### src/rtl/stage_ex_muldiv.sv
// Multi-cycle MIPS multiply/divide unit owning HI/LO: 32-step shift-add multiply, 32-step restoring divide.
// Define STAGE_EX_MULDIV_FAST_MUL_EN to make MULT/MULTU single-cycle combinational products.
module stage_ex_muldiv (
    input  logic        clock,
    input  logic        reset_0,
    input  logic        md_valid_ex,
    input  logic [2:0]  md_op_ex,
    input  logic        hold_ex,
    input  logic [31:0] a_ex,
    input  logic [31:0] b_ex,
    output logic        stall_ex,
    output logic        busy,
    output logic [31:0] md_result_ex,
    output logic [31:0] hi_out,
    output logic [31:0] lo_out,
    output logic        dz_ex
);

    localparam logic [2:0] OP_MULT  = 3'b000;
    localparam logic [2:0] OP_MULTU = 3'b001;
    localparam logic [2:0] OP_DIV   = 3'b010;
    localparam logic [2:0] OP_DIVU  = 3'b011;
    localparam logic [2:0] OP_MTHI  = 3'b100;
    localparam logic [2:0] OP_MTLO  = 3'b101;
    localparam logic [2:0] OP_MFHI  = 3'b110;
    localparam logic [2:0] OP_MFLO  = 3'b111;

    typedef enum logic [1:0] {IDLE, MUL, DIV, FIX} state_t;

    state_t      state, state_nxt;
    logic [4:0]  cnt;
    logic [63:0] acc;
    logic [31:0] opd_b;
    logic [31:0] a_orig;
    logic        is_div, neg_res, neg_rem, div_zero;

    function automatic logic [31:0] mag32(input logic signed [31:0] v, input logic sgn_op);
        return (sgn_op && v < 0) ? 32'(-v) : 32'(v);
    endfunction

    function automatic logic [63:0] cond_neg64(input logic [63:0] v, input logic neg);
        return neg ? (~v + 64'd1) : v;
    endfunction

    function automatic logic [31:0] cond_neg32(input logic [31:0] v, input logic neg);
        return neg ? (~v + 32'd1) : v;
    endfunction

    logic        accept, sgn_op, start_mul, start_div, fast_wr;
    logic [31:0] a_mag, b_mag;

    assign accept = md_valid_ex & ~hold_ex & ~busy;
    assign sgn_op = (md_op_ex == OP_MULT) | (md_op_ex == OP_DIV);
    assign a_mag  = mag32($signed(a_ex), sgn_op);
    assign b_mag  = mag32($signed(b_ex), sgn_op);

    assign start_div = accept & ((md_op_ex == OP_DIV) | (md_op_ex == OP_DIVU));
`ifdef STAGE_EX_MULDIV_FAST_MUL_EN
    logic signed [63:0] fast_prod;
    assign fast_prod = (md_op_ex == OP_MULT)
                     ? $signed({{32{a_ex[31]}}, a_ex}) * $signed({{32{b_ex[31]}}, b_ex})
                     : $signed({32'd0, a_ex} * {32'd0, b_ex});
    assign start_mul = 1'b0;
    assign fast_wr   = accept & ((md_op_ex == OP_MULT) | (md_op_ex == OP_MULTU));
`else
    assign start_mul = accept & ((md_op_ex == OP_MULT) | (md_op_ex == OP_MULTU));
    assign fast_wr   = 1'b0;
`endif

    assign stall_ex = md_valid_ex & busy;

    always_comb begin
        md_result_ex = 32'd0;
        if (md_valid_ex && md_op_ex == OP_MFHI) md_result_ex = hi_out;
        if (md_valid_ex && md_op_ex == OP_MFLO) md_result_ex = lo_out;
    end

    // Single iteration of each datapath: partial product enters the top, multiplier shifts out the bottom
    logic [32:0] mul_sum;
    logic [63:0] mul_next;
    logic [32:0] div_sh;
    logic [33:0] div_diff;
    logic [63:0] div_next;

    assign mul_sum  = {1'b0, acc[63:32]} + (acc[0] ? {1'b0, opd_b} : 33'd0);
    assign mul_next = {mul_sum, acc[31:1]};
    assign div_sh   = {acc[63:32], acc[31]};
    assign div_diff = {1'b0, div_sh} - {2'b00, opd_b};
    assign div_next = div_diff[33] ? {div_sh[31:0], acc[30:0], 1'b0}
                                   : {div_diff[31:0], acc[30:0], 1'b1};

    logic [63:0] prod_fix;
    logic [31:0] quot_fix, rem_fix;
    assign prod_fix = cond_neg64(acc, neg_res);
    assign quot_fix = cond_neg32(acc[31:0], neg_res);
    assign rem_fix  = cond_neg32(acc[63:32], neg_rem);

    always_ff @(posedge clock or negedge reset_0) begin
        if (!reset_0) state <= IDLE;
        else          state <= state_nxt;
    end

    always_comb begin
        state_nxt = state;
        case (state)
            IDLE: begin
                if (start_mul)      state_nxt = MUL;
                else if (start_div) state_nxt = DIV;
            end
            MUL:     if (cnt == 5'd0) state_nxt = FIX;
            DIV:     if (cnt == 5'd0) state_nxt = FIX;
            FIX:     state_nxt = IDLE;
            default: state_nxt = IDLE;
        endcase
    end

    always_ff @(posedge clock or negedge reset_0) begin
        if (!reset_0) begin
            busy     <= 1'b0;
            cnt      <= 5'd0;
            acc      <= 64'd0;
            opd_b    <= 32'd0;
            a_orig   <= 32'd0;
            is_div   <= 1'b0;
            neg_res  <= 1'b0;
            neg_rem  <= 1'b0;
            div_zero <= 1'b0;
            hi_out   <= 32'd0;
            lo_out   <= 32'd0;
            dz_ex    <= 1'b0;
        end else begin
            dz_ex <= (state == FIX) & is_div & div_zero;
            if (accept && md_op_ex == OP_MTHI) hi_out <= a_ex;
            if (accept && md_op_ex == OP_MTLO) lo_out <= a_ex;
`ifdef STAGE_EX_MULDIV_FAST_MUL_EN
            if (fast_wr) begin
                hi_out <= fast_prod[63:32];
                lo_out <= fast_prod[31:0];
            end
`endif
            if (start_mul || start_div) begin
                busy     <= 1'b1;
                cnt      <= 5'd31;
                is_div   <= start_div;
                a_orig   <= a_ex;
                div_zero <= start_div & (b_ex == 32'd0);
                neg_res  <= sgn_op & (a_ex[31] ^ b_ex[31]);
                neg_rem  <= sgn_op & a_ex[31];
                acc      <= {32'd0, start_div ? a_mag : b_mag};
                opd_b    <= start_div ? b_mag : a_mag;
            end
            if (state == MUL) begin
                acc <= mul_next;
                cnt <= cnt - 5'd1;
            end
            if (state == DIV) begin
                acc <= div_next;
                cnt <= cnt - 5'd1;
            end
            // Completion: sign fixup and architectural write-back
            if (state == FIX) begin
                busy <= 1'b0;
                if (!is_div) begin
                    hi_out <= prod_fix[63:32];
                    lo_out <= prod_fix[31:0];
                end else if (div_zero) begin
                    hi_out <= a_orig;
                    lo_out <= 32'hFFFF_FFFF;
                end else begin
                    hi_out <= rem_fix;
                    lo_out <= quot_fix;
                end
            end
        end
    end

    logic unused_fast;
    assign unused_fast = fast_wr;

endmodule

### config.mk
export PLATFORM = asap7
export DESIGN_NAME = stage_ex_muldiv
export DESIGN_NICKNAME = d
export VERILOG_FILES = /design/src/rtl/stage_ex_muldiv.sv
export SDC_FILE = /design/constraint.sdc
export NUM_CORES = 1
export LEC_CHECK = 0
export ABC_AREA = 1
export BUFFER_PORTS_ARGS = -buffer_cell BUFx2_ASAP7_75t_R
export CORE_UTILIZATION = 60
export CORNER = WC
export DETAILED_ROUTE_END_ITERATION = 7
export GPL_TIMING_DRIVEN = 0
export PLACE_DENSITY = 0.81
export SETUP_SLACK_MARGIN = 10.0
export SLEW_MARGIN = 20
export SYNTH_ARGS = -nofsm -noshare
export SYNTH_HDL_FRONTEND = slang
export SYNTH_SLANG_ARGS = --single-unit
### constraint.sdc
# times in ps, capacitances in fF
create_clock -name clock -period 1080 [get_ports clock]
set_input_delay 216 -clock clock [delete_from_list [all_inputs] [get_ports clock]]
set_output_delay 216 -clock clock [all_outputs]
set_load 0.5 [all_outputs]
# Word-level counts from Yosys, hierarchy flattened
# Index checks and enable logic that the tools add are counted.
dict set report totals {
  ff_bits 205
  input_bits 71
  out_inout_bits 99
  elab_cells 102
}
dict set report classes {
  n_addsub 8
  magnitude_cmp 2
  n_eq_ne 12
  n_mux 31
  bitwise 19
  reduce_logical 17
}
# cell count
set op_table {}
lappend op_table {{2-to-1 mux 32 bit} 17}
lappend op_table {{2-to-1 mux 64 bit} 5}
lappend op_table {{adder 32 x 1 -> 32 bit, second input constant} 2}
lappend op_table {{adder 64 x 1 -> 64 bit, second input constant} 1}
lappend op_table {{less-than comparator 32 x 1 -> 1 bit, second input constant} 2}
lappend op_table {{negation 32 bit} 2}
lappend op_table {{NOT 32 bit} 2}
lappend op_table {{NOT 64 bit} 1}
lappend op_table {{subtractor 33 x 32 -> 34 bit} 1}
lappend op_table {{adder 32 x 32 -> 33 bit} 1}
lappend op_table {{zero test 32 bit} 1}
lappend op_table {{2-to-1 mux 5 bit} 3}
lappend op_table {{== test 3 bit, second input constant} 4}
lappend op_table {{bitwise AND 1 bit} 10}
lappend op_table {{== test 3 x 2 -> 1 bit, second input constant} 2}
lappend op_table {{logical AND 1 bit} 6}
lappend op_table {{2-to-1 mux 2 bit} 3}
lappend op_table {{one-hot mux 2 bit (3 select lines)} 1}
lappend op_table {{nonzero test 2 bit} 3}
lappend op_table {{zero test 5 bit} 1}
lappend op_table {{subtractor 5 x 1 -> 5 bit, second input constant} 1}
lappend op_table {{== test 2 bit, second input constant} 2}
lappend op_table {{== test 3 x 1 -> 1 bit, second input constant} 1}
lappend op_table {{zero test 3 bit} 1}
lappend op_table {{other kinds (12)} 16}

# Longest topological paths before layout
# Gate-level depths: netlist of run 1.
dict set report depth {
  ltp_word 8
  depth_mapped 15
  mapped_depth_nobuf 14
}

# Worst setup path after synthesis of run 1
# No wires, ideal clock.
dict set report synth_path {
  path_kind {input-to-output}
  from {in md_op_ex[1]}
  to {out md_result_ex[10]}
  t_arrival_ps 407.6
  required_time_ps 864.0
  setup_slack_ps 456.4
  path_stages 5
  n_path_buf 2
  path_cell_list {BUFx2 -> AND3x1 -> AND2x2 -> BUFx2 -> AO22x1}
}
dict set report synth_via {
  elab_chain_len 4
  elab_cells_between_ends 6
  cone_classes {eq/ne (2); mux (2); reduce/logical (2)}
}
# item line_no
set synth_lines {}
lappend synth_lines {{start, declared} 7} ;# input logic [2:0] md_op_ex,
lappend synth_lines {{== test 3 bit} 74} ;# if (md_valid_ex && md_op_ex == OP_MFHI) md_result_ex = hi_out;
lappend synth_lines {{logical AND 1 bit} 74}
lappend synth_lines {{2-to-1 mux 32 bit} 74}
lappend synth_lines {{2-to-1 mux 32 bit (*)} 75} ;# if (md_valid_ex && md_op_ex == OP_MFLO) md_result_ex = lo_out;
lappend synth_lines {{end, declared} 13} ;# output logic [31:0] md_result_ex,
# Mark *: on every way between the ends. The rest lies on a longest branch, timed or not.

# Worst setup path after layout of run 1
dict set report layout_path {
  from {in md_op_ex[1]}
  to {out md_result_ex[21]}
}
# The elaborated chain is that of the path after synthesis.

==> impl_summary.log, run 1 <==
[metrics] status: finished clean
[metrics] post-synthesis cell type count: 51
[metrics] post-detail-place hpwl: 9810 um
[metrics] final critical path time including I/O delays and setup: 698 ps
[metrics] cell chain of the critical path: BUFx2 -> AND3x1 -> AND2x2 -> BUFx2 -> AO22x1 -> BUFx2
[metrics] worst skew pair latency: 123 ps
[metrics] clock transition at the register clock pins on the worst setup and hold paths after CTS: 22 ps
[metrics] number of buffers inserted during clock tree synthesis: 15
[metrics] Internal Pwr Total: 1.11 mW
[metrics] clock share of power: 6.3%
[metrics] leading cell types by total area after synthesis: DFFASRHQNx1_ASAP7_75t_R (22%), AOI21x1_ASAP7_75t_R (8.8%), NOR2x1_ASAP7_75t_R (8.8%)
[metrics] Worst IR Drop VDD: 0.00246 V
[metrics] relative contribution of combinational cells to total power: 76.7%
[metrics] area share of the leading cell type in the synthesized netlist: 21.8%
[metrics] synthesized flop and latch total: 205
[metrics] fraction of final layout cells with drive strength greater than 1: 25.4%
[metrics] clock net sink count: 205
[metrics] endpoint of the worst register-to-register path: acc[47]
[metrics] pin count of the biggest net entering global routing: 56
[metrics] Sw Pwr: 1.25 mW
[metrics] DRC violation total after the first TritonRoute iteration: 901
[metrics] Hold Violations, Final: 0
[metrics] number of warnings issued by yosys: 1
[metrics] type of the worst setup path: input port to output port
[metrics] number of max-cap violations: 0
[metrics] clock tree from TritonCTS: built
[metrics] number of setup violations in the final report: 0
[metrics] prevailing post-synth register cell: DFFASRHQNx1_ASAP7_75t_R
[metrics] top post-synthesis cells by count: INVx1_ASAP7_75t_R (395), NOR2x1_ASAP7_75t_R (358), NAND2x1_ASAP7_75t_R (270)
[metrics] worst-case headroom to the max-slew limit: 51.2%
[metrics] overall power consumption: 2.35 mW
[metrics] kind of cell with the highest combined delay on the critical path: buffers and inverters
[metrics] post-route clock period utilization: 64.6%
[metrics] Synth Instances: 3086
[metrics] area delta synth->final: 9.61%
[metrics] residual antenna-violating net count after detailed routing: 0
[metrics] cell depth of the worst min-delay path: 1
[metrics] min-delay src: lo_out[5]
[metrics] crit-path max FO: 10
[metrics] startpoint of the lowest-slack register-to-register path: acc[34]
[metrics] buffer levels on the longest clock path: 3
[metrics] achievable clock frequency: 1430 MHz
[metrics] DRC Markers: 0
[metrics] Placer Congestion: 0.702
[metrics] buffer count from post-CTS setup fixing: 0
[metrics] total inserted antenna cells: 0
[metrics] element type at the critical path end: output port
[metrics] Core Area: 584 sq um
[metrics] number of H-tree levels: 1
[metrics] Boundary Pins: 170
[metrics] number of buffers inserted by port buffering: 168
[metrics] Min-Delay Endpoint: lo_out[5]
[metrics] R2R setup slack: 392 ps
[metrics] overflow left after global routing: 0
[metrics] Static Leakage: 3880 nW
[metrics] most used cell along the critical path: BUFx2_ASAP7_75t_R
[metrics] clock tree root driver cell: BUFx8_ASAP7_75t_R
[metrics] total track usage: 19.3%
[metrics] depth of the most critical reg-to-reg path: 12
[metrics] slew at the pin with the worst max-slew slack: 156 ps
[metrics] utilization after layout: 66.9%
[metrics] fraction of power consumed by sequential logic: 17.1%
[metrics] post-synthesis area per instance: 0.115 sq um
[metrics] final std cells w/o fill: 3665
[metrics] 1st-pass router iterations: 6
[metrics] setup repair after global routing missed its margin: false
[metrics] number of resized instances in the post-cts repair step: 0
[metrics] placed insts: 3640
[metrics] worst path bufs/invs: 3
[metrics] slowest cell on the critical path: BUFx2_ASAP7_75t_R
[metrics] number of cells on the critical path: 6
[metrics] path class of the lowest-slack min-delay path: flop to flop
[metrics] Largest stage delay, worst path: 50 ps
[metrics] post-synthesis sequential area ratio: 21.8%
[metrics] Post-layout nets: 3552
[metrics] minimum setup slack after placement: 316 ps
[metrics] fraction of power spent switching nets: 52.9%
[metrics] width of the die: 26.4 um
[metrics] power density relative to cell area: 6030 nW/um^2
[metrics] global-route wire length before repair: 16500 um
[metrics] Die H: 26.4 um
[metrics] cell area after technology mapping: 356 sq um
[metrics] starting density of the core: 61.0%
[metrics] WL/cell: 3.15 um
[metrics] library cell with the largest summed area after synthesis: DFFASRHQNx1_ASAP7_75t_R
[metrics] routed via count divided by cell count: 8.56
[metrics] Final Worst Setup Slack: 382 ps
[metrics] cell with the most instances after synthesis: INVx1_ASAP7_75t_R
[metrics] Via Count: 31400
[metrics] Final Hold Slack: 83.9 ps
[metrics] Post-DP Area: 385 sq um
[metrics] post-layout instance area: 391 sq um
[metrics] vias in the first global route: 27400
[metrics] drt total wl: 11500 um
[metrics] kind of start point of the critical path: input port
[metrics] Async SR Flop Fraction: 100%
[metrics] floorplan row count: 89
[metrics] Setup Total Neg Slack: 0 ps
[metrics] required time of the worst setup path: 864 ps
[metrics] final clock skew: 10.8 ps
[metrics] Final Max Slew Viols: 0
[metrics] cts-stage hold buffer count: 0
[metrics] signal arrival time at the worst endpoint: 482 ps
[metrics] Die Area: 695 sq um
==> metal layers <==
metal  GRT usage [%]  vias to the layer above  routed length [um]
M3              38.2                     3515                5390
M6                 0                        0                  15
M7                 0                        -                   0
M1                 -                    10700                   -
M2              42.2                    16600                3290
M4              8.81                      472                2280
M5              5.52                       26                 564
==> cell families after synthesis <==
group | share of synthesized area, %
AOI/OAI and AO/OA | 32.2
xor gates and xnor gates | 6.54
adders and majority gates | 0.409
buffers and inverters | 9.47
DFF | 21.8
other | 0.0123
and+or+nand+nor | 29.6
==> layout make-up <==
type,count,area [sq um]
Sequential cell,205,77.7
Inverter,420,18.9
Clock buffer,18,4.83
Fill cell,3237,193
Buffer,171,14.9
Timing Repair Buffer,172,14.0
Clock inverter,7,1.31
Multi-Input combinational cell,2289,245
Tie cell,205,8.97
Tap cell,178,5.19
==> how the worst max path moves through the flow <==
stage	endpoint	from	slack, ps
6_report	md_result_ex[21]	md_op_ex[1]	382
5_1_grt	md_result_ex[27]	md_op_ex[1]	374
4_1_cts	md_result_ex[22]	md_op_ex[1]	385
3_5_place_dp	acc[11]	md_op_ex[2]	316
3_3_place_gp	acc[0]	reset_0	204
2_1_floorplan	md_result_ex[10]	md_op_ex[1]	456
==> state kept, by name, indices dropped and copies added, names as in the netlist <==
register	cells
neg_res	1
a_orig	32
state	2
hi_out	32
lo_out	32
dz_ex	1
busy	1
cnt	5
is_div	1
neg_rem	1
acc	64
div_zero	1
opd_b	32
==> power by group through the flow <==
| stage | combinational [mW] | sequential [mW] | clock (mW) |
|---|---|---|---|
| final | 1.81 | 0.402 | 0.147 |
| after floorplan | 1.48 | 0.379 | 0 |
| after global routing | 1.85 | 0.405 | 0.151 |
| after global placement | 1.73 | 0.402 | 0 |
| after CTS | 1.77 | 0.399 | 0.146 |
| after detailed placement | 1.76 | 0.402 | 0 |
==> cell usage in the layout (no fill, tap or decap), types with 9 or more instances in the layout <==
cell type,instances
BUFx16f_ASAP7_75t_R,13
AND2x2_ASAP7_75t_R,143
NOR3x1_ASAP7_75t_R,19
OAI21x1_ASAP7_75t_R,239
AO22x1_ASAP7_75t_R,48
OR2x2_ASAP7_75t_R,25
AO221x1_ASAP7_75t_R,17
AOI22x1_ASAP7_75t_R,56
NAND2x2_ASAP7_75t_R,17
AND3x1_ASAP7_75t_R,106
OR3x1_ASAP7_75t_R,58
DFFASRHQNx1_ASAP7_75t_R,205
BUFx2_ASAP7_75t_R,295
OR4x1_ASAP7_75t_R,9
TIEHIx1_ASAP7_75t_R,205
BUFx3_ASAP7_75t_R,19
NOR2x1_ASAP7_75t_R,358
OA21x2_ASAP7_75t_R,119
INVx2_ASAP7_75t_R,19
XOR2x2_ASAP7_75t_R,112
AOI21x1_ASAP7_75t_R,269
AND4x1_ASAP7_75t_R,15
NAND2x1_ASAP7_75t_R,270
BUFx6f_ASAP7_75t_R,16
NAND3x1_ASAP7_75t_R,55
NOR2x2_ASAP7_75t_R,18
INVx1_ASAP7_75t_R,395
AO21x1_ASAP7_75t_R,251
XNOR2x2_ASAP7_75t_R,30
OAI22x1_ASAP7_75t_R,15
==> worst register-to-register path: stages, from the launching register on <==
cell	delay (ps)
DFFASRHQNx1_ASAP7_75t_R	146
INVx3_ASAP7_75t_R	58
NAND2x2_ASAP7_75t_R	40
NAND2x1_ASAP7_75t_R	39
NOR2x1_ASAP7_75t_R	44
AOI21x1_ASAP7_75t_R	41
OAI21x1_ASAP7_75t_R	42
AOI21x1_ASAP7_75t_R	34
OAI21x1_ASAP7_75t_R	62
BUFx6f_ASAP7_75t_R	58
OA21x2_ASAP7_75t_R	44
OAI21x1_ASAP7_75t_R	21
AOI21x1_ASAP7_75t_R	22
Note: power is estimated with default switching activity, not from simulation.
==> inputs of run 2 (changes only) <==
==> constraint.sdc (replaced) <==
# times in ps, capacitances in fF
create_clock -name clock -period 710 [get_ports clock]
set_input_delay 142 -clock clock [delete_from_list [all_inputs] [get_ports clock]]
set_output_delay 142 -clock clock [all_outputs]
set_load 0.5 [all_outputs]
==> run 2 against run 1 <==
Against the previous run:
- routed wire length unchanged
- highest routed layer unchanged
- worst setup slack worse by 360 ps
- total power grew 52%
- combinational power increased by 51%
- cell area about the same
- worst hold slack lost 69 ps
- cell count about the same
- non-clock buffer count is 2 higher
- first-iteration DRC count is 6.0% lower
==> impl_summary.log, run 2 (same netlist as run 1, synthesis figures left out) <==
[metrics] top register by number of flip-flops: acc
[metrics] path class of the lowest-slack min-delay path: input port to async pin
[metrics] sequential cell area: 77.7 sq um (unchanged)
[metrics] status: finished clean
[metrics] total track usage: 19.3% (unchanged)
[metrics] setup repair after global routing missed its margin: false
[metrics] fraction of final layout cells with drive strength greater than 1: 25.5% (+0.043 points)
[metrics] slowest cell on the critical path: DFFASRHQNx1_ASAP7_75t_R
[metrics] cts-stage hold buffer count: 0 (unchanged)
[metrics] Via Count: 31200 (-0.49%)
[metrics] max FFs per register: 64 (unchanged)
[metrics] Boundary Pins: 170 (unchanged)
[metrics] power density relative to cell area: 9160 nW/um^2 (+52%)
[metrics] signal arrival time at the worst endpoint: 777 ps (+295 ps)
[metrics] M2 WL: 3320 um (+0.94%)
[metrics] Internal Pwr Total: 1.68 mW (+52%)
[metrics] number of H-tree levels: 1 (unchanged)
[metrics] cell chain of the critical path: INVx3 -> NAND2x2 -> NAND2x1 -> NOR2x1 -> AOI21x1 -> OAI21x1 -> AOI21x1 -> OAI21x1 -> BUFx6f -> OA21x2 -> OAI21x1 -> AOI21x1
[metrics] Post-DP Area: 385 sq um (unchanged)
[metrics] Core Area: 584 sq um (unchanged)
[metrics] post-route clock period utilization: 97.4%
[metrics] total M4 wirelength after detailed routing: 2240 um (-1.8%)
[metrics] worst path bufs/invs: 2 (-1)
[metrics] fraction of power spent switching nets: 52.9% (about the same)
[metrics] startpoint of the lowest-slack register-to-register path: acc[34]
[metrics] number of max-cap violations: 0 (unchanged)
[metrics] DRC Markers: 0 (unchanged)
[metrics] Largest stage delay, worst path: 147 ps (+96 ps)
[metrics] clock tree from TritonCTS: built
[metrics] pin count of the biggest net entering global routing: 56 (unchanged)
[metrics] commonest cells after routing, fill and taps aside: INVx1_ASAP7_75t_R (395), NOR2x1_ASAP7_75t_R (358), BUFx2_ASAP7_75t_R (296), NAND2x1_ASAP7_75t_R (270), AOI21x1_ASAP7_75t_R (269)
[metrics] clock tree root driver cell: BUFx8_ASAP7_75t_R
[metrics] kind of cell with the highest combined delay on the critical path: compound AO/OA/AOI/OAI gates
[metrics] clock transition at the register clock pins on the worst setup and hold paths after CTS: 23 ps (about the same)
[metrics] number of buffers inserted during clock tree synthesis: 15 (unchanged)
[metrics] routed via count divided by cell count: 8.52 (-0.54%)
[metrics] worst-case headroom to the max-slew limit: 49.8% (-1.5 points)
[metrics] M3 wire len: 5390 um (about the same)
[metrics] Hold Violations, Final: 0 (unchanged)
[metrics] Final Max Slew Viols: 0 (unchanged)
[metrics] achievable clock frequency: 1450 MHz
[metrics] clock share of power: 6.3% (about the same)
[metrics] overflow left after global routing: 0 (unchanged)
[metrics] Static Leakage: 3880 nW (about the same)
[metrics] DRC violation total after the first TritonRoute iteration: 847 (-6.0%)
[metrics] worst skew pair latency: 123 ps (about the same)
[metrics] Setup Total Neg Slack: 0 ps (unchanged)
[metrics] total inserted antenna cells: 0 (unchanged)
[metrics] relative contribution of combinational cells to total power: 76.7% (about the same)
[metrics] final clock skew: 11.2 ps (+0.398 ps)
[metrics] width of the die: 26.4 um (unchanged)
[metrics] 1st-pass router iterations: 4 (-2)
[metrics] vias in the first global route: 27400 (unchanged)
[metrics] number of buffers inserted by port buffering: 168 (unchanged)
[metrics] number of setup violations in the final report: 0 (unchanged)
[metrics] kind of start point of the critical path: flop
[metrics] WL/cell: 3.15 um (about the same)
[metrics] Sw Pwr: 1.89 mW (+52%)
[metrics] drt total wl: 11500 um (unchanged)
[metrics] buffer levels on the longest clock path: 3 (unchanged)
[metrics] post-detail-place hpwl: 9810 um (unchanged)
[metrics] area occupied by multi-input gates: 245 sq um (unchanged)
[metrics] Die H: 26.4 um (unchanged)
[metrics] crit-path max FO: 10 (unchanged)
[metrics] residual antenna-violating net count after detailed routing: 0 (unchanged)
[metrics] fill cell count: 3238 (+0.031%)
[metrics] type of the worst setup path: flop to flop
[metrics] post-layout instance area: 391 sq um (about the same)
[metrics] Placer Congestion: 0.702 (unchanged)
[metrics] starting density of the core: 61.0% (unchanged)
[metrics] area delta synth->final: 9.65% (about the same)
[metrics] floorplan row count: 89 (unchanged)
[metrics] most common library cell in the layout ignoring fill and taps: INVx1_ASAP7_75t_R
[metrics] clock net sink count: 205 (unchanged)
[metrics] required time of the worst setup path: 795 ps (-69 ps)
[metrics] Die Area: 695 sq um (unchanged)
[metrics] launching instance or port of the critical path: acc[34]
[metrics] Worst IR Drop VDD: 0.00375 V (+52%)
[metrics] Post-layout nets: 3554 (+0.056%)
[metrics] slew at the pin with the worst max-slew slack: 161 ps (+4.66 ps)
[metrics] final critical path time including I/O delays and setup: 691 ps
[metrics] element type at the critical path end: flop
[metrics] fraction of power consumed by sequential logic: 17.1% (about the same)
[metrics] global-route wire length before repair: 16500 um (unchanged)
## run 2: metrics by stage
stage	utilization, %	hold WS [ps]	setup slack, ps	std cells	total power [mW]
final	66.9	14.8	18.8	3667	3.58
after global routing	66.9	12.7	10.3	3667	3.66
after CTS	66.9	15.1	34.1	3665	3.51
after detailed placement	65.8	83.7	20.0	3640	3.29
after global placement	65.6	82.7	-91.6	3636	3.25
after floorplan	-	79.8	124	3290	2.83
## run 2: repair_timing
item / CTS / global route
gates resized for setup: 0 / 0
endpoints found under the hold margin: 0 / 0
setup endpoints to repair: 0 / 2
setup buffers: 0 / 2
## run 2: area by class of cell
type | instances | share of cell area [%]
tie cells | 205 | 2.29
flip-flops and latches | 205 | 19.9
plain buffers | 171 | 3.81
multi-input cells | 2289 | 62.7
inverters | 420 | 4.83
clock buffers | 18 | 1.23
well taps | 178 | 1.33
repair buffers | 174 | 3.62
clock inverters | 7 | 0.336
## run 2: per-layer routing
layer  GRT usage, %  up-vias  part of all wire [%]
M1                -    10800                     -
M2             42.2    16600                    29
M3             38.2     3365                    47
M4             8.81      466                    19
M5             5.52       27                   4.9
M6                0        0                  0.20
M7                0        -                     0
## run 2: worst paths after layout
| path | end | slack, ps | depth (start not counted) |
|---|---|---|---|
| min reg2reg | lo_out[4] | 84 | 1 |
| max in group asynchronous | opd_b[8] | 519 | 3 |
| min | lo_out[20] | 15 | 1 |
| min in group clock | a_orig[13] | 55 | 2 |
| max reg2reg | acc[47] | 19 | 12 |
| max | acc[47] | 19 | 12 |
## run 2: power groups by stage
| stage | clock network (mW) | logic [mW] | registers (mW) |
|---|---|---|---|
| 2_1_floorplan | 0 | 2.25 | 0.576 |
| 3_3_place_gp | 0 | 2.63 | 0.612 |
| 3_5_place_dp | 0 | 2.68 | 0.611 |
| 4_1_cts | 0.221 | 2.68 | 0.606 |
| 5_1_grt | 0.230 | 2.81 | 0.615 |
| 6_report | 0.225 | 2.74 | 0.611 |
==> inputs of run 3 (changes only) <==
--- a/config.mk
+++ b/config.mk
@@ -12,6 +12,8 @@
 export DETAILED_ROUTE_END_ITERATION = 7
 export GPL_TIMING_DRIVEN = 0
 export PLACE_DENSITY = 0.81
+export RECOVER_POWER = 100
+export REMOVE_ABC_BUFFERS = 1
 export SETUP_SLACK_MARGIN = 10.0
 export SLEW_MARGIN = 20
 export SYNTH_ARGS = -nofsm -noshare
==> run 3 against run 2 <==
Against the previous run:
- sequential share of layout area down 0.22 points
- critical path type unchanged
- the flow now finishes with violations (max-slew violations)
- maximum frequency down 1.2%
- critical path depth up 1
- worst hold slack better by 44 ps
- largest power group unchanged
- register-to-register slack worse by 9 ps
==> impl_summary.log, run 3 (same netlist as run 1, synthesis figures left out) <==
[metrics] DRC violation total after the first TritonRoute iteration: 570 (-33%)
[metrics] overflow left after global routing: 0 (unchanged)
[metrics] Static Leakage: 4050 nW (+4.4%)
[metrics] Die Area: 695 sq um (unchanged)
[metrics] path class of the lowest-slack min-delay path: input port to flop
[metrics] clock tree root driver cell: BUFx8_ASAP7_75t_R
[metrics] worst-case headroom to the max-slew limit: -34.0% (-84 points)
[metrics] WL/cell: 2.80 um (-11%)
[metrics] type of the worst setup path: flop to flop
[metrics] Core Area: 584 sq um (unchanged)
[metrics] crit-path max FO: 25 (+15)
[metrics] commonest cells after routing, fill and taps aside: INVx1_ASAP7_75t_R (387), NOR2x1_ASAP7_75t_R (354), NAND2x1_ASAP7_75t_R (271), AOI21x1_ASAP7_75t_R (269), AO21x1_ASAP7_75t_R (251)
[metrics] fraction of final layout cells with drive strength greater than 1: 25.9% (+0.41 points)
[metrics] post-route clock period utilization: 98.6% (+1.2 points)
[metrics] final critical path time including I/O delays and setup: 700 ps (+8.66 ps)
[metrics] status: complete, but fails checks
[metrics] Final Hold Slack: 58.6 ps (+43.8 ps)
[metrics] vias in the first global route: 27100 (-1.0%)
[metrics] residual antenna-violating net count after detailed routing: 0 (unchanged)
[metrics] Setup Total Neg Slack: 0 ps (unchanged)
[metrics] area delta synth->final: 10.9%
[metrics] DRC Markers: 0 (unchanged)
[metrics] violations in the final reports: max-slew violations
[metrics] M2 WL: 3000 um (-9.8%)
[metrics] power density relative to cell area: 9060 nW/um^2 (-1.1%)
[metrics] final clock skew: 11.0 ps (-0.255 ps)
[metrics] clock tree from TritonCTS: built
[metrics] fraction of power spent switching nets: 51.4% (-1.5 points)
[metrics] Internal Pwr Total: 1.74 mW (+3.2%)
[metrics] number of H-tree levels: 1 (unchanged)
[metrics] most used cell along the critical path: BUFx6f_ASAP7_75t_R
[metrics] clock share of power: 6.3% (about the same)
[metrics] buffer levels on the longest clock path: 3 (unchanged)
[metrics] sequential cell area: 77.7 sq um (unchanged)
[metrics] Placer Congestion: 0.687 (-2.1%)
[metrics] worst path bufs/invs: 8 (+6)
[metrics] kind of cell with the highest combined delay on the critical path: buffers and inverters
[metrics] 1st-pass router iterations: 5 (+1)
[metrics] top register by number of flip-flops: acc
[metrics] kind of start point of the critical path: flop
[metrics] width of the die: 26.4 um (unchanged)
[metrics] Die H: 26.4 um (unchanged)
[metrics] Sw Pwr: 1.84 mW (-2.8%)
[metrics] area occupied by multi-input gates: 245 sq um (about the same)
[metrics] drt total wl: 10300 um (-11%)
[metrics] cts-stage hold buffer count: 0 (unchanged)
[metrics] slew at the pin with the worst max-slew slack: 429 ps (+268 ps)
[metrics] total inserted antenna cells: 0 (unchanged)
[metrics] achievable clock frequency: 1430 MHz (-1.2%)
[metrics] routed via count divided by cell count: 8.27 (-2.9%)
[metrics] max FFs per register: 64 (unchanged)
[metrics] clock net sink count: 205 (unchanged)
[metrics] element type at the critical path end: flop
[metrics] number of max-cap violations: 0 (unchanged)
[metrics] cell chain of the critical path: INVx1 -> OR3x2 -> NOR2x2 -> BUFx6f -> BUFx6f -> BUFx6f -> BUFx6f -> AND2x4 -> BUFx10 -> INVx5 -> BUFx16f -> OR3x1 -> NAND2x1
[metrics] Post-layout nets: 3561 (+0.20%)
[metrics] M3 wire len: 5130 um (-4.9%)
[metrics] most common library cell in the layout ignoring fill and taps: INVx1_ASAP7_75t_R
[metrics] Via Count: 30400 (-2.7%)
[metrics] number of setup violations in the final report: 0 (unchanged)
[metrics] fill cell count: 2906 (-10%)
[metrics] pin count of the biggest net entering global routing: 60 (+7.1%)
[metrics] total track usage: 17.3% (-2.1 points)
[metrics] Final Max Slew Viols: 175 (+175)
[metrics] post-detail-place hpwl: 8410 um (-14%)
[metrics] fraction of power consumed by sequential logic: 18.0% (+0.9 points)
[metrics] overall power consumption: 3.58 mW (about the same)
[metrics] worst skew pair latency: 122 ps (about the same)
[metrics] relative contribution of combinational cells to total power: 75.7% (-1.0 points)
[metrics] floorplan row count: 89 (unchanged)
[metrics] number of buffers inserted by port buffering: 169 (+0.60%)
[metrics] Boundary Pins: 170 (unchanged)
[metrics] Worst IR Drop VDD: 0.00425 V (+13%)
[metrics] global-route wire length before repair: 15300 um (-7.1%)
[metrics] signal arrival time at the worst endpoint: 785 ps (+8 ps)
[metrics] Largest stage delay, worst path: 96 ps (-51 ps)
[metrics] number of buffers inserted during clock tree synthesis: 15 (unchanged)
[metrics] setup repair after global routing missed its margin: false
[metrics] slowest cell on the critical path: DFFASRHQNx1_ASAP7_75t_R
[metrics] total M4 wirelength after detailed routing: 1780 um (-21%)
[metrics] Hold Violations, Final: 0 (unchanged)
[metrics] required time of the worst setup path: 795 ps (about the same)
[metrics] clock transition at the register clock pins on the worst setup and hold paths after CTS: 22 ps (about the same)
[metrics] starting density of the core: 61.0% (unchanged)
[run 3: changes by cell type in the layout (fill, tap and decap cells not counted), sizes merged]
cell / delta
BUF: +11
CKINVDC: -2
INV: -3
[run 3: final cells by class]
type	instances	share of cell area, %
tie	205	2.27
clock inverter	2	0.0996
inverter	420	4.87
multi-input combinational	2289	62.0
sequential	205	19.7
timing repair buffer	352	8.45
clock buffer	22	1.34
tap	178	1.31
[run 3: final timing paths]
kind | from | endpoint | slack [ps] | cells after the start
worst min-delay path | a_ex[7] | a_orig[7] | 59 | 2
max in group asynchronous | reset_0 | acc[18] | 316 | 2
worst max-delay path | busy | opd_b[30] | 10 | 13
min in group asynchronous | reset_0 | acc[57] | 78 | 1
worst min register to register | lo_out[8] | lo_out[8] | 82 | 1
worst max register to register | busy | opd_b[30] | 10 | 13
[run 3: timing repair]
item,in CTS,in global routing
setup buffers,36,28
gates resized for setup,17,3
endpoints found under the setup margin,85,42
pin swaps,6,2
[run 3: metrics by stage]
step	setup WS (ps)	utilization, %	cells	instance area, sq um
floorplan	-920	-	3119	350
global placement	-1396	63.0	3466	368
detailed placement	-92.6	66.1	3584	386
CTS	10.4	67.7	3644	395
global route	5.70	67.7	3673	395
finish	10.1	67.7	3673	395
[run 3: routing by layer]
layer | vias up | share of wire [%] | global-route usage [%]
M1 | 10800 | - | -
M2 | 16400 | 29 | 38.0
M3 | 2933 | 50 | 36.3
M4 | 312 | 17 | 6.02
M5 | 2 | 3.6 | 3.53
M6 | 0 | 0.019 | 0
M7 | - | 0 | 0
[run 3: power by group through the flow]
stage	clock network [mW]	registers, mW	logic (mW)
after floorplan	0	0.649	2.15
after global placement	0	0.700	2.52
after detailed placement	0	0.673	2.59
after CTS	0.222	0.645	2.66
after global routing	0.230	0.649	2.81
final	0.225	0.644	2.71
